This design was run with a modified .lib file in place of the original IHP SG13G2 PDK's. Gate delays, capacitances and power were changed (see the excerpt below), so these are not the results of the original IHP SG13G2. The PDK's .lef, .gds and wire RC files are unchanged.

## config.mk

```make
export PLATFORM = ihp-sg13g2
export DESIGN_NAME = seg_scan_capture
export DESIGN_NICKNAME = d
export VERILOG_FILES = /design/src/rtl/seg_pkg.sv /design/src/rtl/seg7_glyph_decode.sv /design/src/rtl/seg_scan_capture.sv
export SDC_FILE = /design/constraint.sdc
export NUM_CORES = 1
export LEC_CHECK = 0
export BUFFER_PORTS_ARGS = -buffer_cell sg13g2_buf_1
export CAP_MARGIN = 20
export CORE_MARGIN = 20
export CORE_UTILIZATION = 59
export DETAILED_ROUTE_END_ITERATION = 7
export GPL_TIMING_DRIVEN = 0
export HOLD_SLACK_MARGIN = 0.06
export LIB_FILES = /design/modified/sg13g2_stdcell_typ_1p20V_25C.lib
export PLACE_DENSITY_LB_ADDON = 0.08
export SLEW_MARGIN = 20
export SYNTH_ARGS = -nofsm -noshare
export SYNTH_HDL_FRONTEND = slang
export SYNTH_SLANG_ARGS = --single-unit
export TNS_END_PERCENT = 1
```

## constraint.sdc

```tcl
create_clock -name clk_in -period 2.5 [get_ports clk_in]
set_input_delay 0.25 -clock clk_in [delete_from_list [all_inputs] [get_ports clk_in]]
set_output_delay 0.25 -clock clk_in [all_outputs]
set_load 0.02 [all_outputs]
```

## src/rtl/seg_pkg.sv

```systemverilog
// Shared definitions for the seven-segment scan monitor: glyph set, FSM states, digit count.
// Glyphs are active-high gfedcba patterns; the table is indexed by the nibble they display.
package seg_pkg;

    localparam int NDIG = 8;

    localparam logic [6:0] GLYPH_0 = 7'h3F;
    localparam logic [6:0] GLYPH_1 = 7'h06;
    localparam logic [6:0] GLYPH_2 = 7'h5B;
    localparam logic [6:0] GLYPH_3 = 7'h4F;
    localparam logic [6:0] GLYPH_4 = 7'h66;
    localparam logic [6:0] GLYPH_5 = 7'h6D;
    localparam logic [6:0] GLYPH_6 = 7'h7D;
    localparam logic [6:0] GLYPH_7 = 7'h07;
    localparam logic [6:0] GLYPH_8 = 7'h7F;
    localparam logic [6:0] GLYPH_9 = 7'h6F;
    localparam logic [6:0] GLYPH_A = 7'h77;
    localparam logic [6:0] GLYPH_B = 7'h7C;
    localparam logic [6:0] GLYPH_C = 7'h39;
    localparam logic [6:0] GLYPH_D = 7'h5E;
    localparam logic [6:0] GLYPH_E = 7'h79;
    localparam logic [6:0] GLYPH_F = 7'h71;

    localparam logic [15:0][6:0] GLYPH_TABLE = {
        GLYPH_F, GLYPH_E, GLYPH_D, GLYPH_C, GLYPH_B, GLYPH_A, GLYPH_9, GLYPH_8,
        GLYPH_7, GLYPH_6, GLYPH_5, GLYPH_4, GLYPH_3, GLYPH_2, GLYPH_1, GLYPH_0
    };

    typedef enum logic [1:0] {
        ST_WAIT,
        ST_SETTLE,
        ST_CAPTURE,
        ST_HOLD
    } state_t;

endpackage

```

## src/rtl/seg7_glyph_decode.sv

```systemverilog
// Combinational glyph-to-nibble decoder; o_known is low (and the nibble 0) for any
// pattern that is not one of the sixteen hex glyphs.
module seg7_glyph_decode
    import seg_pkg::*;
(
    input  logic [6:0] i_glyph,
    output logic [3:0] o_nibble,
    output logic       o_known
);

    always_comb begin
        o_nibble = 4'h0;
        o_known  = 1'b0;
        for (int i = 0; i < 16; i++) begin
            if (i_glyph == GLYPH_TABLE[i]) begin
                o_nibble = 4'(i);
                o_known  = 1'b1;
            end
        end
    end

endmodule

```

## src/rtl/seg_scan_capture.sv

```systemverilog
// Passive seven-segment scan monitor: settles each digit select, decodes its glyph, and
// publishes the 32-bit displayed value once all eight digits are seen. SEG_CAPTURE_DP_EN adds dp_out.
module seg_scan_capture
    import seg_pkg::*;
#(
    parameter int SETTLE     = 4,
    parameter int TIMEOUT    = 65535,
    parameter bit ACTIVE_LOW = 1'b1
) (
    input  logic              clk_in,
    input  logic              reset,
    input  logic [7:0]        seg_in,
    input  logic [NDIG-1:0]   sel_in,
    output logic [4*NDIG-1:0] value,
    output logic              frame_valid,
    output logic              stable,
    output logic              bad_digit,
    output logic              timeout
`ifdef SEG_CAPTURE_DP_EN
    ,
    output logic [NDIG-1:0]   dp_out
`endif
);

    localparam int               TW       = $clog2(TIMEOUT + 1);
    localparam logic [TW-1:0]    TO_MAX   = TW'(TIMEOUT);
    localparam logic [8:0]       SETTLE_N = 9'(SETTLE);

    logic [NDIG-1:0]   w_s;
    logic [7:0]        w_seg_norm;
    logic [7:0]        w_seg;
    logic              w_onehot;
    logic              w_sel_chg;
    logic              w_any_chg;
    logic              w_complete;
    logic              w_same;
    logic [3:0]        w_nib;
    logic              w_known;
    logic [2:0]        w_idx;
    logic [8:0]        w_cnt_inc;
    state_t            w_state_nxt;
    logic [7:0]        w_cnt_nxt;

    state_t            r_state;
    logic [7:0]        r_cnt;
    logic [NDIG-1:0]   r_s_prev;
    logic [7:0]        r_seg_prev;
    logic [4*NDIG-1:0] r_frame;
    logic [NDIG-1:0]   r_seen;
    logic [TW-1:0]     r_to_cnt;
`ifdef SEG_CAPTURE_DP_EN
    logic [NDIG-1:0]   r_dp;
`endif

    assign w_s        = ACTIVE_LOW ? ~sel_in : sel_in;
    assign w_seg_norm = ACTIVE_LOW ? ~seg_in : seg_in;
`ifdef SEG_CAPTURE_DP_EN
    assign w_seg      = w_seg_norm;
    assign w_same     = ({r_dp, r_frame} == {dp_out, value});
`else
    // dp is masked out so it can neither restart settling nor reach the frame
    assign w_seg      = {1'b0, w_seg_norm[6:0]};
    assign w_same     = (r_frame == value);
    logic w_unused_dp;
    assign w_unused_dp = w_seg_norm[7];
`endif

    assign w_onehot   = (w_s != '0) && ((w_s & (w_s - 1'b1)) == '0);
    assign w_sel_chg  = (w_s != r_s_prev);
    assign w_any_chg  = w_sel_chg || (w_seg != r_seg_prev);
    assign w_complete = &r_seen;
    assign w_cnt_inc  = {1'b0, r_cnt} + 9'd1;
    assign timeout    = (r_to_cnt == TO_MAX);

    // The settled select/segment values are the ones registered last cycle.
    seg7_glyph_decode u_decode (
        .i_glyph  (r_seg_prev[6:0]),
        .o_nibble (w_nib),
        .o_known  (w_known)
    );

    always_comb begin
        w_idx = '0;
        for (int i = 0; i < NDIG; i++) begin
            if (r_s_prev[i]) w_idx = 3'(i);
        end
    end

    always_comb begin
        w_state_nxt = r_state;
        w_cnt_nxt   = r_cnt;
        case (r_state)
            ST_WAIT: begin
                if (w_onehot) begin
                    w_state_nxt = ST_SETTLE;
                    w_cnt_nxt   = '0;
                end
            end
            ST_SETTLE: begin
                if (w_any_chg) begin
                    w_state_nxt = w_onehot ? ST_SETTLE : ST_WAIT;
                    w_cnt_nxt   = '0;
                end else if (w_cnt_inc == SETTLE_N) begin
                    w_state_nxt = ST_CAPTURE;
                    w_cnt_nxt   = '0;
                end else begin
                    w_cnt_nxt   = w_cnt_inc[7:0];
                end
            end
            ST_CAPTURE: w_state_nxt = ST_HOLD;
            ST_HOLD: begin
                // Leaving HOLD applies the WAIT decision in the same cycle, so a
                // digit-to-digit step keeps the same settle latency as from blank.
                if (w_sel_chg) begin
                    w_state_nxt = w_onehot ? ST_SETTLE : ST_WAIT;
                    w_cnt_nxt   = '0;
                end
            end
            default: begin
                w_state_nxt = ST_WAIT;
                w_cnt_nxt   = '0;
            end
        endcase
    end

    always_ff @(posedge clk_in) begin
        if (reset) begin
            r_state     <= ST_WAIT;
            r_cnt       <= '0;
            r_s_prev    <= '0;
            r_seg_prev  <= '0;
            r_frame     <= '0;
            r_seen      <= '0;
            r_to_cnt    <= '0;
            value       <= '0;
            frame_valid <= 1'b0;
            stable      <= 1'b0;
            bad_digit   <= 1'b0;
`ifdef SEG_CAPTURE_DP_EN
            r_dp        <= '0;
            dp_out      <= '0;
`endif
        end else begin
            r_state     <= w_state_nxt;
            r_cnt       <= w_cnt_nxt;
            r_s_prev    <= w_s;
            r_seg_prev  <= w_seg;
            frame_valid <= 1'b0;

            if (w_complete) begin
                value       <= r_frame;
                frame_valid <= 1'b1;
                stable      <= w_same;
                r_seen      <= '0;
                r_to_cnt    <= '0;
`ifdef SEG_CAPTURE_DP_EN
                dp_out      <= r_dp;
`endif
            end else if (r_to_cnt != TO_MAX) begin
                r_to_cnt <= r_to_cnt + 1'b1;
            end

            if (r_state == ST_CAPTURE) begin
                r_frame[{w_idx, 2'b00} +: 4] <= w_known ? w_nib : 4'h0;
                r_seen[w_idx]                <= 1'b1;
                if (!w_known) bad_digit <= 1'b1;
`ifdef SEG_CAPTURE_DP_EN
                r_dp[w_idx] <= r_seg_prev[7];
`endif
            end
        end
    end

endmodule

```

## ihp-sg13g2_excerpts/config.mk

```make
# From ihp-sg13g2/config.mk (excerpt)
# The design's config.mk overrides what is set with ?=.
export DONT_USE_CELLS += \
sg13g2_lgcp_1 \
sg13g2_sighold \
sg13g2_slgcp_1 \
sg13g2_dfrbp_2
export CORE_MARGIN ?= 17.5
export PLACE_DENSITY ?= 0.65
export MIN_ROUTING_LAYER    ?= Metal2
export MAX_ROUTING_LAYER    ?= Metal5
```

## ihp-sg13g2_excerpts/tech.lef

```lef
# From ihp-sg13g2/lef/sg13g2_tech.lef (excerpt)
LAYER Metal2
  TYPE ROUTING ;
  DIRECTION VERTICAL ;
  PITCH 0.48 ;
  WIDTH 0.20 ;
END Metal2
LAYER Metal3
  TYPE ROUTING ;
  DIRECTION HORIZONTAL ;
  PITCH 0.42 ;
  WIDTH 0.20 ;
END Metal3
LAYER Metal4
  TYPE ROUTING ;
  DIRECTION VERTICAL ;
  PITCH 0.48 ;
  WIDTH 0.20 ;
END Metal4
LAYER Metal5
  TYPE ROUTING ;
  DIRECTION HORIZONTAL ;
  PITCH 0.42 ;
  WIDTH 0.20 ;
END Metal5
# From ihp-sg13g2/lef/sg13g2_stdcell.lef (excerpt)
SITE CoreSite
  CLASS CORE ;
  SIZE 0.48 BY 3.78 ;
END CoreSite
```

## ihp-sg13g2_excerpts/setRC.tcl

```tcl
# From ihp-sg13g2/setRC.tcl (excerpt)
# kohm/um and pF/um, for estimates until the routed wires are extracted.
set_layer_rc -layer Metal2 -resistance 2.53519E-03 -capacitance 1.69121E-04
set_layer_rc -layer Metal3 -resistance 1.54329E-03 -capacitance 1.82832E-04
set_layer_rc -layer Metal4 -resistance 6.31424E-04 -capacitance 1.66454E-04
set_layer_rc -layer Metal5 -resistance 6.84051E-04 -capacitance 8.57431E-05
set_wire_rc -signal -resistance 2.07259E-03 -capacitance 1.73072E-04
set_wire_rc -clock -resistance 2.48603E-03 -capacitance 1.44812E-04
```

## ihp-sg13g2_excerpts/modified/cells.lib

```liberty
/* modified .lib: these are not the original PDK's values */
/* Excerpt of the modified library that the flow read. It holds, for a selection of cell families,
   the type with the most instances after synthesis. It also covers part of the worst setup path
   after synthesis. Delay tables are given for some arcs of that path, cut to the rows and columns
   near its slews and loads. Where several tables fit an arc's edges, the slowest sets its delay;
   tables that set no delay on this path are left out. The other tables are samples, cut to their
   first index points. Other cells, attributes and tables are omitted. */
/* /design/modified/sg13g2_stdcell_typ_1p20V_25C.lib (modified) */
library (sg13g2_stdcell_typ_1p20V_25C) {
  delay_model : table_lookup;
  capacitive_load_unit (1,pf);
  leakage_power_unit : "1pW";
  time_unit : "1ns";
  voltage_unit : "1V";
  nom_voltage : 1.2;
  power_lut_template (POWER_7x7ds1) {
    variable_1 : input_transition_time;
    variable_2 : total_output_net_capacitance;
  }
  lu_table_template (TIMING_DELAY_7x7ds1) {
    variable_1 : input_net_transition;
    variable_2 : total_output_net_capacitance;
  }
  power_lut_template (passive_POWER_7x1ds1) {
    variable_1 : input_transition_time;
  }
  cell (sg13g2_a22oi_1) {
    area : 10.8486;
    cell_leakage_power : 169.415;
    pin (Y) {
      direction : "output";
      function : "!((A1*A2)+(B1*B2))";
      max_capacitance : 0.3;
      timing () {
        related_pin : "A1";
        timing_sense : negative_unate;
        timing_type : combinational;
        cell_rise (TIMING_DELAY_7x7ds1) {
          index_1 ("0.0186, 0.0966");
          index_2 ("0.001, 0.0234");
          values ( \
            "0.0665126, 0.228226", \
            "0.100894, 0.269193" \
          );
        }
      }
      internal_power () {
        related_pin : "B2";
        rise_power (POWER_7x7ds1) {
          index_1 ("0.0186, 0.0966, 0.174");
          index_2 ("0.001, 0.0234");
          values ( \
            "0.00259161, 0.00283633", \
            "0.0023264, 0.00260987", \
            "0.00237889, 0.00259043" \
          );
        }
      }
    }
    pin (A1) {
      direction : "input";
      capacitance : 0.00279325;
      rise_capacitance : 0.00277251;
      fall_capacitance : 0.00281399;
    }
    pin (A2) {
      direction : "input";
      capacitance : 0.00278612;
      rise_capacitance : 0.00283235;
      fall_capacitance : 0.0027399;
    }
    pin (B1) {
      direction : "input";
      capacitance : 0.00273408;
      rise_capacitance : 0.00285754;
      fall_capacitance : 0.00261063;
    }
    pin (B2) {
      direction : "input";
      capacitance : 0.00271385;
      rise_capacitance : 0.00277091;
      fall_capacitance : 0.0026568;
    }
  }
  cell (sg13g2_and2_1) {
    area : 9.072;
    cell_leakage_power : 97.7031;
    pin (X) {
      direction : "output";
      function : "(A*B)";
      max_capacitance : 0.3;
    }
    pin (A) {
      direction : "input";
      capacitance : 0.00223745;
      rise_capacitance : 0.00223905;
      fall_capacitance : 0.00223585;
    }
    pin (B) {
      direction : "input";
      capacitance : 0.00223179;
      rise_capacitance : 0.00227876;
      fall_capacitance : 0.00218481;
    }
  }
  cell (sg13g2_and4_1) {
    area : 14.5152;
    pin (X) {
      direction : "output";
      function : "(A*B*C*D)";
      max_capacitance : 0.3;
      timing () {
        related_pin : "B";
        timing_sense : positive_unate;
        timing_type : combinational;
        cell_rise (TIMING_DELAY_7x7ds1) {
          index_1 ("0.0186, 0.0966, 0.174");
          index_2 ("0.001, 0.0234");
          values ( \
            "0.179892, 0.297224", \
            "0.221435, 0.339168", \
            "0.25459, 0.374383" \
          );
        }
      }
    }
    pin (A) {
      direction : "input";
      capacitance : 0.0020854;
      rise_capacitance : 0.00207363;
      fall_capacitance : 0.00209716;
    }
    pin (B) {
      direction : "input";
      capacitance : 0.0021963;
      rise_capacitance : 0.00222663;
      fall_capacitance : 0.00216595;
    }
    pin (C) {
      direction : "input";
      capacitance : 0.00219225;
      rise_capacitance : 0.00223077;
      fall_capacitance : 0.00215372;
    }
    pin (D) {
      direction : "input";
      capacitance : 0.00219925;
      rise_capacitance : 0.00224609;
      fall_capacitance : 0.00215241;
    }
  }
  cell (sg13g2_buf_1) {
    area : 7.2576;
    cell_leakage_power : 104.801;
    pin (X) {
      direction : "output";
      function : "A";
      max_capacitance : 0.3;
    }
    pin (A) {
      direction : "input";
      capacitance : 0.00276134;
      rise_capacitance : 0.00279713;
      fall_capacitance : 0.00272554;
    }
  }
  cell (sg13g2_buf_4) {
    area : 14.5152;
    pin (X) {
      direction : "output";
      function : "A";
      max_capacitance : 1.2;
      timing () {
        related_pin : "A";
        timing_sense : positive_unate;
        timing_type : combinational;
        cell_fall (TIMING_DELAY_7x7ds1) {
          index_1 ("0.0186, 0.0966, 0.174, 0.3294");
          index_2 ("0.001, 0.0936");
          values ( \
            "0.0655668, 0.132978", \
            "0.104837, 0.173308", \
            "0.130751, 0.201412", \
            "0.167626, 0.243373" \
          );
        }
      }
    }
    pin (A) {
      direction : "input";
      capacitance : 0.00451662;
      rise_capacitance : 0.00470822;
      fall_capacitance : 0.00432503;
    }
  }
  cell (sg13g2_dfrbpq_1) {
    area : 48.9888;
    cell_leakage_power : 311.415;
    pin (Q) {
      direction : "output";
      function : "IQ";
      max_capacitance : 0.3;
      timing () {
        related_pin : "CLK";
        timing_sense : non_unate;
        timing_type : rising_edge;
        cell_rise (TIMING_DELAY_7x7ds1) {
          index_1 ("0.0186, 0.0966");
          index_2 ("0.001, 0.0234, 0.039");
          values ( \
            "0.207895, 0.294669, 0.35228", \
            "0.257864, 0.345404, 0.403168" \
          );
        }
      }
    }
    pin (CLK) {
      direction : "input";
      capacitance : 0.00288047;
      rise_capacitance : 0.00308812;
      fall_capacitance : 0.0026382;
      internal_power () {
        rise_power (passive_POWER_7x1ds1) {
          index_1 ("0.0186, 0.0966, 0.174");
          values ( \
            "0.00916884, 0.00884821, 0.00887013" \
          );
        }
      }
    }
    pin (D) {
      direction : "input";
      capacitance : 0.0014764;
      rise_capacitance : 0.00146591;
      fall_capacitance : 0.00148691;
    }
    pin (RESET_B) {
      direction : "input";
      capacitance : 0.00529013;
      rise_capacitance : 0.00530045;
      fall_capacitance : 0.00528152;
    }
    ff (IQ,IQN) {
      clear : "RESET_B'";
      clocked_on : "CLK";
      next_state : "D";
    }
  }
  cell (sg13g2_inv_1) {
    area : 5.4432;
    cell_leakage_power : 42.8422;
    pin (Y) {
      direction : "output";
      function : "!(A)";
      max_capacitance : 0.3;
      timing () {
        related_pin : "A";
        timing_sense : negative_unate;
        timing_type : combinational;
        cell_rise (TIMING_DELAY_7x7ds1) {
          index_1 ("0.0186, 0.0966");
          index_2 ("0.001, 0.0234, 0.039");
          values ( \
            "0.0213873, 0.0882928, 0.133262", \
            "0.0414267, 0.132474, 0.179236" \
          );
        }
      }
    }
    pin (A) {
      direction : "input";
      capacitance : 0.00295347;
      rise_capacitance : 0.00300678;
      fall_capacitance : 0.00290018;
    }
  }
  cell (sg13g2_mux2_1) {
    area : 18.144;
    cell_leakage_power : 152.73;
    pin (X) {
      direction : "output";
      function : "(!S*A0)+(S*A1)";
      max_capacitance : 0.3;
      timing () {
        related_pin : "S";
        timing_sense : negative_unate;
        timing_type : combinational;
        when : "(A0 * !A1)";
        cell_rise (TIMING_DELAY_7x7ds1) {
          index_1 ("0.0966, 0.174");
          index_2 ("0.001, 0.0234, 0.039");
          values ( \
            "0.247113, 0.362227, 0.434764", \
            "0.281491, 0.396562, 0.468968" \
          );
        }
      }
    }
    pin (A0) {
      direction : "input";
      capacitance : 0.00272494;
      rise_capacitance : 0.00276655;
      fall_capacitance : 0.00268332;
    }
    pin (A1) {
      direction : "input";
      capacitance : 0.00282692;
      rise_capacitance : 0.00286836;
      fall_capacitance : 0.00278547;
    }
    pin (S) {
      direction : "input";
      capacitance : 0.0049493;
      rise_capacitance : 0.00499466;
      fall_capacitance : 0.00490395;
    }
  }
  cell (sg13g2_nand2_1) {
    area : 7.2576;
    cell_leakage_power : 48.7474;
    pin (Y) {
      direction : "output";
      function : "!(A*B)";
      max_capacitance : 0.3;
    }
    pin (A) {
      direction : "input";
      capacitance : 0.00308795;
      rise_capacitance : 0.00313257;
      fall_capacitance : 0.00304332;
    }
    pin (B) {
      direction : "input";
      capacitance : 0.00318659;
      rise_capacitance : 0.00331275;
      fall_capacitance : 0.00306041;
    }
  }
  cell (sg13g2_nand3_1) {
    area : 9.072;
    pin (Y) {
      direction : "output";
      function : "!(A*B*C)";
      max_capacitance : 0.3;
      timing () {
        related_pin : "C";
        timing_sense : negative_unate;
        timing_type : combinational;
        cell_fall (TIMING_DELAY_7x7ds1) {
          index_1 ("0.174, 0.3294, 0.6408");
          index_2 ("0.001, 0.0234");
          values ( \
            "0.11687, 0.292714", \
            "0.144201, 0.345652", \
            "0.179863, 0.433333" \
          );
        }
      }
    }
    pin (A) {
      direction : "input";
      capacitance : 0.00308135;
      rise_capacitance : 0.00311984;
      fall_capacitance : 0.00304287;
    }
    pin (B) {
      direction : "input";
      capacitance : 0.00322015;
      rise_capacitance : 0.00333295;
      fall_capacitance : 0.00310735;
    }
    pin (C) {
      direction : "input";
      capacitance : 0.00318771;
      rise_capacitance : 0.00331727;
      fall_capacitance : 0.00305816;
    }
  }
  cell (sg13g2_nand4_1) {
    area : 10.8864;
    pin (Y) {
      direction : "output";
      function : "!(A*B*C*D)";
      max_capacitance : 0.3;
      timing () {
        related_pin : "C";
        timing_sense : negative_unate;
        timing_type : combinational;
        cell_fall (TIMING_DELAY_7x7ds1) {
          index_1 ("0.0186, 0.0966");
          index_2 ("0.001, 0.0234");
          values ( \
            "0.0926519, 0.300823", \
            "0.122663, 0.335909" \
          );
        }
      }
    }
    pin (A) {
      direction : "input";
      capacitance : 0.003072;
      rise_capacitance : 0.00310564;
      fall_capacitance : 0.00303835;
    }
    pin (B) {
      direction : "input";
      capacitance : 0.00322106;
      rise_capacitance : 0.00332447;
      fall_capacitance : 0.00311765;
    }
    pin (C) {
      direction : "input";
      capacitance : 0.0032411;
      rise_capacitance : 0.00335811;
      fall_capacitance : 0.0031241;
    }
    pin (D) {
      direction : "input";
      capacitance : 0.00320929;
      rise_capacitance : 0.00333976;
      fall_capacitance : 0.00307884;
    }
  }
  cell (sg13g2_nor2_1) {
    area : 7.2576;
    cell_leakage_power : 72.9727;
    pin (Y) {
      direction : "output";
      function : "!(A+B)";
      max_capacitance : 0.3;
    }
    pin (A) {
      direction : "input";
      capacitance : 0.00258458;
      rise_capacitance : 0.00256035;
      fall_capacitance : 0.0026088;
    }
    pin (B) {
      direction : "input";
      capacitance : 0.0024812;
      rise_capacitance : 0.00254385;
      fall_capacitance : 0.00241854;
    }
  }
  cell (sg13g2_nor3_2) {
    area : 16.3296;
    pin (Y) {
      direction : "output";
      function : "!(A+B+C)";
      max_capacitance : 0.6;
      timing () {
        related_pin : "A";
        timing_sense : negative_unate;
        timing_type : combinational;
        cell_rise (TIMING_DELAY_7x7ds1) {
          index_1 ("0.0186, 0.0966");
          index_2 ("0.001, 0.0468, 0.078");
          values ( \
            "0.0879737, 0.345886, 0.518905", \
            "0.119562, 0.380357, 0.554002" \
          );
        }
      }
    }
    pin (A) {
      direction : "input";
      capacitance : 0.00489574;
      rise_capacitance : 0.00483982;
      fall_capacitance : 0.00495165;
    }
    pin (B) {
      direction : "input";
      capacitance : 0.00488903;
      rise_capacitance : 0.00488763;
      fall_capacitance : 0.00489042;
    }
    pin (C) {
      direction : "input";
      capacitance : 0.00473607;
      rise_capacitance : 0.00488168;
      fall_capacitance : 0.00459046;
    }
  }
  cell (sg13g2_o21ai_1) {
    area : 9.072;
    cell_leakage_power : 101.312;
    pin (Y) {
      direction : "output";
      function : "!((A1+A2)*B1)";
      max_capacitance : 0.3;
      timing () {
        related_pin : "A1";
        timing_sense : negative_unate;
        timing_type : combinational;
        cell_rise (TIMING_DELAY_7x7ds1) {
          index_1 ("0.0186, 0.0966, 0.174");
          index_2 ("0.001, 0.0234, 0.039");
          values ( \
            "0.0715204, 0.239281, 0.354153", \
            "0.102023, 0.273954, 0.389129", \
            "0.121856, 0.303629, 0.419225" \
          );
        }
      }
    }
    pin (A1) {
      direction : "input";
      capacitance : 0.00377614;
      rise_capacitance : 0.00387988;
      fall_capacitance : 0.00367239;
    }
    pin (A2) {
      direction : "input";
      capacitance : 0.00374147;
      rise_capacitance : 0.00395084;
      fall_capacitance : 0.0035321;
    }
    pin (B1) {
      direction : "input";
      capacitance : 0.00359479;
      rise_capacitance : 0.00369557;
      fall_capacitance : 0.003494;
    }
  }
  cell (sg13g2_or3_1) {
    area : 12.7008;
    cell_leakage_power : 147.527;
    pin (X) {
      direction : "output";
      function : "(A+B+C)";
      max_capacitance : 0.3;
      timing () {
        related_pin : "A";
        timing_sense : positive_unate;
        timing_type : combinational;
        cell_rise (TIMING_DELAY_7x7ds1) {
          index_1 ("0.0186, 0.0966");
          index_2 ("0.001, 0.0234, 0.039");
          values ( \
            "0.0716576, 0.146739, 0.195257", \
            "0.117041, 0.192559, 0.241033" \
          );
        }
      }
    }
    pin (A) {
      direction : "input";
      capacitance : 0.00228292;
      rise_capacitance : 0.00229223;
      fall_capacitance : 0.00227362;
    }
    pin (B) {
      direction : "input";
      capacitance : 0.00222431;
      rise_capacitance : 0.00225665;
      fall_capacitance : 0.00219197;
    }
    pin (C) {
      direction : "input";
      capacitance : 0.00211471;
      rise_capacitance : 0.00219946;
      fall_capacitance : 0.00202997;
    }
  }
  cell (sg13g2_tiehi) {
    area : 7.2576;
    cell_leakage_power : 58.6468;
    pin (L_HI) {
      direction : "output";
      function : "1";
    }
  }
  cell (sg13g2_xnor2_1) {
    area : 14.5152;
    cell_leakage_power : 116.86;
    pin (Y) {
      direction : "output";
      function : "!(A^B)";
      max_capacitance : 0.3;
      timing () {
        related_pin : "A";
        timing_sense : non_unate;
        timing_type : combinational;
        cell_rise (TIMING_DELAY_7x7ds1) {
          index_1 ("0.0186, 0.0966");
          index_2 ("0.001, 0.0234");
          values ( \
            "0.100089, 0.343004", \
            "0.150766, 0.402193" \
          );
        }
      }
      internal_power () {
        related_pin : "B";
        rise_power (POWER_7x7ds1) {
          index_1 ("0.0186, 0.0966, 0.174");
          index_2 ("0.001, 0.0234");
          values ( \
            "0.00572736, 0.00570355", \
            "0.00548458, 0.00559809", \
            "0.0054886, 0.00560812" \
          );
        }
      }
    }
    pin (A) {
      direction : "input";
      capacitance : 0.0047223;
      rise_capacitance : 0.00475018;
      fall_capacitance : 0.00469442;
    }
    pin (B) {
      direction : "input";
      capacitance : 0.00427418;
      rise_capacitance : 0.00429207;
      fall_capacitance : 0.00425629;
    }
  }
}
```

(results with the modified .lib)
; ---- Word-level counts from Yosys, hierarchy flattened
; Cells that the tools add are included.
[classes]
addsub = 4
order_cmp = 2
n_eq_ne = 28
shift = 2
mux = 57
n_bitwise = 5
reduce_logical = 12
[op_table]
columns = operator, n
row1 = $eq A7 B7 Y1 const B, 12
row2 = $mux W8, 7
row3 = $mux W4, 9
row4 = $bwmux W32, 1
row5 = $eq A32 B32 Y1, 1
row6 = $shift A4 B7 Y32 const A, 1
row7 = $shiftx A4 B7 Y32, 1
row8 = $mux W3, 10
row9 = $pmux W8 S3, 1
row10 = $mux W1, 21
row11 = $add A16 B1 Y16 const B, 1
row12 = $eq A16 B16 Y1 const B, 1
row13 = $ne A16 B16 Y1 const B, 1
row14 = $eq A7 B3 Y1 const B, 2
row15 = $eq A7 B6 Y1 const B, 2
row16 = $mux W2, 6
row17 = $add A8 B1 Y9 const B, 1
row18 = $eq A9 B3 Y1 const B, 1
row19 = $and A8 B8 Y8, 1
row20 = $logic_not A8 Y1, 1
row21 = $ne A7 B8 Y1, 1
row22 = $ne A8 B8 Y1, 1
row23 = $not A8 Y8, 1
row24 = $or A8 B8 Y8, 1
row25 = other kinds (21), 25
[totals]
register_bits = 117
wordCells = 122

; ---- Depth between registers and ports, before layout
[depth]
ltp_word = 20
mapped_depth = 9

; ---- Modules after synthesis
; From an unflattened synthesis, not the netlist that was laid out.
[hier_totals]
cells_unflattened = 652
hier_area_um2 = 10857.7
[by_module_without_submodules]
columns = mod, instances, cells_per_inst, area_per_inst_um2, seq_area_each_um2
row1 = seg_scan_capture, 1, 591, 10255.5, 5682.7
row2 = seg7_glyph_decode, 1, 61, 602.2, 0.0

; ---- Worst setup path before layout
; No wires, ideal clock.
[synth_path]
kind = reg2reg
start = register r_to_cnt[1]
end = register r_to_cnt[14]
setup_ps = 160
t_arrival_ps = 1557
t_required_ps = 2340
path_slack_ps = 782
path_stages_with_launch = 9
n_path_buf = 2
cell_sequence = dfrbpq_1 -> and4_1 -> buf_2 -> nand4_1 -> buf_4 -> nor3_2 -> nand3_1 -> mux2_1 -> and2_1
[synth_between]
elab_chain_cells = 1
word_cells_on_any_way = 2
[synth_rtl]
columns = element, line
row1 = start: declaration, seg_scan_capture.sv:50  ; logic [TW-1:0] r_to_cnt;
row2 = start signal: assignment, seg_scan_capture.sv:160  ; r_to_cnt <= r_to_cnt + 1'b1;
row3 = $add A16 B1 Y16 / $ne A16 B16 Y1 (equally long branches), "seg_scan_capture.sv:160, seg_scan_capture.sv:159"
; Parallel ways exist; a longest one is shown, timed or not.
; A chain may end at the register's enable or synchronous reset.

; ---- Worst setup path in the final report
[layout_path]
start = register r_seg_prev[2]
end = register r_cnt[3]
[layout_between]
elab_chain_cells = 4
[layout_rtl]
columns = element, line
row1 = start: declaration, seg_scan_capture.sv:47  ; logic [7:0] r_seg_prev;
row2 = start signal: assignment, seg_scan_capture.sv:147  ; r_seg_prev <= w_seg;
row3 = $ne A7 B8 Y1, seg_scan_capture.sv:70  ; assign w_any_chg = w_sel_chg || (w_seg != r_seg_prev);
row4 = $logic_or A1 B1 Y1, seg_scan_capture.sv:70
row5 = $mux W8, seg_scan_capture.sv:100  ; if (w_any_chg) begin
row6 = $pmux W8 S3, seg_scan_capture.sv:92  ; case (r_state)
row7 = end signal: assignment, seg_scan_capture.sv:145  ; r_cnt <= w_cnt_nxt;
row8 = end: declaration, seg_scan_capture.sv:45  ; logic [7:0] r_cnt;
; No other way between the ends.

; ---- Cells and area after synthesis, for the excerpt's cell types
[synth_cell_usage]
columns = cell, n, area_um2
row1 = dfrbpq_1, 116, 5682.7
row2 = inv_1, 61, 332.0
row3 = nor2_1, 55, 399.2
row4 = xnor2_1, 47, 682.2
row5 = nand2_1, 45, 326.6
row6 = a22oi_1, 39, 423.1
row7 = o21ai_1, 31, 281.2
row8 = buf_1, 28, 203.2
row9 = nand4_1, 25, 272.2
row10 = nand3_1, 15, 136.1
row11 = and2_1, 14, 127.0
row12 = mux2_1, 7, 127.0
row13 = and4_1, 7, 101.6
row14 = or3_1, 6, 76.2
row15 = buf_4, 4, 58.1
row16 = nor3_2, 1, 16.3
row17 = tiehi, 1, 7.3
row18 = types not in the excerpt (16), 144, 1544.1
row19 = total, 646, 10796.0

; ---- Slew, load and delay along the worst setup path after synthesis
; No wires, ideal clock.
[synth_launch]
kind = reg2reg
launch_clk_at_ns = 0.0000
[synth_arcs]
columns = cell, arc, edges, input_transition_ns, fanout, output_load_pF, arc_delay_ns
row1 = dfrbpq_1, CLK to Q, rise to rise, 0.0000, 4, 0.0136, 0.2447
row2 = and4_1, B to X, rise to rise, 0.0872, 1, 0.0032, 0.2282
row3 = buf_2, A to X, rise to rise, 0.0569, 4, 0.0117, 0.0956
row4 = nand4_1, C to Y, rise to fall, 0.0391, 1, 0.0043, 0.1316
row5 = buf_4, A to X, fall to fall, 0.1083, 6, 0.0180, 0.1214
row6 = nor3_2, A to Y, fall to rise, 0.0334, 5, 0.0165, 0.1814
row7 = nand3_1, C to Y, rise to fall, 0.1810, 2, 0.0076, 0.1706
row8 = mux2_1, S to X, fall to rise, 0.1172, 1, 0.0023, 0.2628
row9 = and2_1, B to X, rise to rise, 0.0528, 1, 0.0015, 0.1210
[synth_path_end]
t_arrival_ns = 1.5574
t_required_ns = 2.3396
path_slack_ns = 0.7822

(results with the modified .lib)
==> impl_metrics.env <==
export IMPL_powerDensity_nw_per_um2=307
export IMPL_hold_viol=0
export IMPL_synth_warnings=1
export IMPL_yosysSeqAreaShare=0.526
export IMPL_nWellTaps=0
export IMPL_area_growth_pct=24.0
export IMPL_reg2reg_from="r_seg_prev[2]"
export IMPL_start_util=0.605
export IMPL_fin_skew_ns=0.00727
export IMPL_finalSetupViolCount=0
export IMPL_worstPathRequired_ns=2.77
export IMPL_antennaDiodeCount=0
export IMPL_finish_utilization=0.750
export IMPL_synth_mux_area_fraction=0.0118
export IMPL_critPathMaxFanout=8
export IMPL_grt_pass1_vias=5114
export IMPL_die_y_um=175
export IMPL_clkTransAtPathRegs_ns=0.04
export IMPL_wl_metal3_um=8650
export IMPL_drive_gt1_frac=0.0763
export IMPL_gp_congestion=0.502
export IMPL_fanout_violations=1
export IMPL_placed_cell_area_um2=12200
export IMPL_num_vias=5239
export IMPL_vdd_drop_max_mv=4.28
export IMPL_antenna_found_initial=0
export IMPL_nFillCells=792
export IMPL_io_buffers=52
export IMPL_period_share=0.918
export IMPL_fmax_mhz=436
export IMPL_status="finished, violations left"
export IMPL_critical_path_top_delay_family="simple AND/OR/NAND/NOR gates"
export IMPL_synth_comb_area_leader="simple AND/OR/NAND/NOR gates"
export IMPL_synth_simple_area_share=0.207
export IMPL_slew_viol_final=0
export IMPL_yosysUniqueCellTypes=33
export IMPL_final_cell_mix="dfrbpq_1 (116), tiehi (116), buf_1 (108)"
export IMPL_numCtsBuffers=49
export IMPL_start_kind="register"
export IMPL_dr_wl_metal4_um=930
export IMPL_worstPathArrival_ns=2.57
export IMPL_maxUsedRoutingLayer="Metal5"
export IMPL_syn_avg_cell_area_um2=16.7
export IMPL_syn_inst=646
export IMPL_slew_headroom=0.808
export IMPL_cts_max_level=5
export IMPL_post_drt_wl_per_cell_um=22.9
export IMPL_hold_start="reset"
export IMPL_grt_max_degree=17
export IMPL_grt_usage=0.0944
export IMPL_tightest_slew_ns=0.480
export IMPL_synth_compound_area_frac=0.111
export IMPL_crit_type="reg2reg"
export IMPL_dieArea_um2=30700
export IMPL_syn_cell_area_um2=10800
export IMPL_cts_buffer_depth=3
export IMPL_final_area_um2=13400
export IMPL_vias_per_cell=5.71
export IMPL_drt_total_wl_um=21000
export IMPL_top_level_ports=54
export IMPL_dpl_hpwl_um=15800
export IMPL_ys_seq_elements=116
export IMPL_cts_root_buf="buf_4"
export IMPL_wl_metal2_um=11400
export IMPL_cts_sinks=116
export IMPL_fin_nets=925
export IMPL_cts_tree="built"
export IMPL_crit_buf_inv=4
export IMPL_critPathSlowestCell="xor2_1"
export IMPL_std_cell_rows=35
export IMPL_postRouteAntennaNets=0
export IMPL_core_area_um2=17800
export IMPL_worst_setup_path_end_kind="register"
export IMPL_grt_overflow_total=0
export IMPL_synth_flop_cell="dfrbpq_1"
export IMPL_firstDrtPassIters=5
export IMPL_grt_pass1_wl_um=33500
export IMPL_path_cells="buf_4 -> buf_1 -> xor2_1 -> nand2_1 -> nor4_2 -> nor2b_2 -> buf_4 -> buf_1 -> nand2_1 -> a221oi_1"
export IMPL_hold_path_class="in2reg"
export IMPL_critical_path_max_stage_delay_ns=0.32
export IMPL_crit_start="r_seg_prev[2]"
export IMPL_die_w_um=175
export IMPL_cap_violations=0
export IMPL_route_detailed_drc=0
export IMPL_drt_initial_drc_count=366
export IMPL_power_leakage_nw=317
export IMPL_fin_crit_ns=2.29
export IMPL_clkLatencyLatePin_ns=0.48
export IMPL_violations="max-fanout violations"
export IMPL_synth_xor_area_frac=0.0766
[report_power, final]
| part | switching (mW) | total (mW) | internal [mW] |
|---|---|---|---|
| clock | 0.613 | 1.81 | 1.19 |
| sequential | 0.0143 | 2.12 | 2.10 |
| combinational | 0.109 | 0.180 | 0.0711 |
[cells in the mapped netlist (3+ instances only)]
master / instances / area (um2)
nand4_1: 25 / 272
inv_1: 61 / 332
and3_1: 6 / 76.2
nor2_1: 55 / 399
a221oi_1: 10 / 145
nand2_1: 45 / 327
a21oi_1: 27 / 245
xnor2_1: 47 / 682
buf_2: 9 / 81.6
nor2b_1: 16 / 145
o21ai_1: 31 / 281
nand3_1: 15 / 136
and4_1: 7 / 102
or3_1: 6 / 76.2
mux2_1: 7 / 127
xor2_1: 10 / 145
buf_1: 28 / 203
nand3b_1: 3 / 38.1
nor4_1: 10 / 109
a22oi_1: 39 / 423
a21o_1: 8 / 102
or2_1: 3 / 27.2
buf_4: 4 / 58.1
nand2b_1: 12 / 109
nor3_1: 24 / 218
dfrbpq_1: 116 / 5680
and2_1: 14 / 127
[registers in the layout, indices dropped and copies added (netlist names), 2 cells and up]
name / flops
r_state: 2
r_cnt: 8
r_frame: 32
r_to_cnt: 16
r_seg_prev: 7
r_seen: 8
value: 32
r_s_prev: 8
[what timing repair did]
item,CTS,global route
setup buffers,0,1
resized for setup,0,1
endpoints found under the hold margin,15,0
setup endpoints to repair,0,3
hold buffers,15,0
[path summary, 6_finish.rpt]
check,cells after the start,slack [ns],end
min,5,0.21,r_cnt[1]
max,10,0.21,r_cnt[3]
max reg2reg,10,0.21,r_cnt[3]
min reg2reg,2,0.38,r_seen[4]
[through the flow]
stage	setup WS, ns	TNS [ns]	power, mW	cells	hold WS (ns)
global placement	0.483	0	2.28	813	0.358
CTS	0.135	0	4.12	916	0.195
detailed placement	0.160	0	2.30	840	0.368
finish	0.206	0	4.10	917	0.213
floorplan	0.782	0	2.24	761	0.324
global route	-0.00503	-0.00503	4.25	917	0.207
[cell type report]
type / count / area (um2) / area share
plain buffers: 43 / 390 / 0.0291
clock buffers: 49 / 856 / 0.0640
clock inverters: 12 / 65.3 / 0.00488
inverters: 61 / 332 / 0.0248
multi-input cells: 425 / 4400 / 0.328
flip-flops and latches: 116 / 5680 / 0.424
tie cells: 116 / 842 / 0.0629
repair buffers: 95 / 826 / 0.0617
[worst register-to-register path, delay by kind of cell (launching register included)]
| kind | cells | stage delay (ns) |
|---|---|---|
| AO/OA/AOI/OAI | 1 | 0.18 |
| AND/OR/NAND/NOR | 4 | 0.74 |
| buffers and inverters | 4 | 0.58 |
| flip-flops | 1 | 0.25 |
| XOR/XNOR | 1 | 0.32 |
[cell families after synthesis]
| kind of cell | Yosys count |
|---|---|
| flops | 116 |
| other cells | 1 |
| mux | 7 |
| compound gates | 115 |
| simple gates | 246 |
| xor+xnor | 57 |
| buf+inv | 104 |
[layer usage]
layer   GRT usage  vias up
Metal5          0        -
Metal4          0        5
Metal3      0.138      168
Metal2      0.254     2342
Metal1          -     2724
Note: power is estimated with default switching activity, not from simulation.
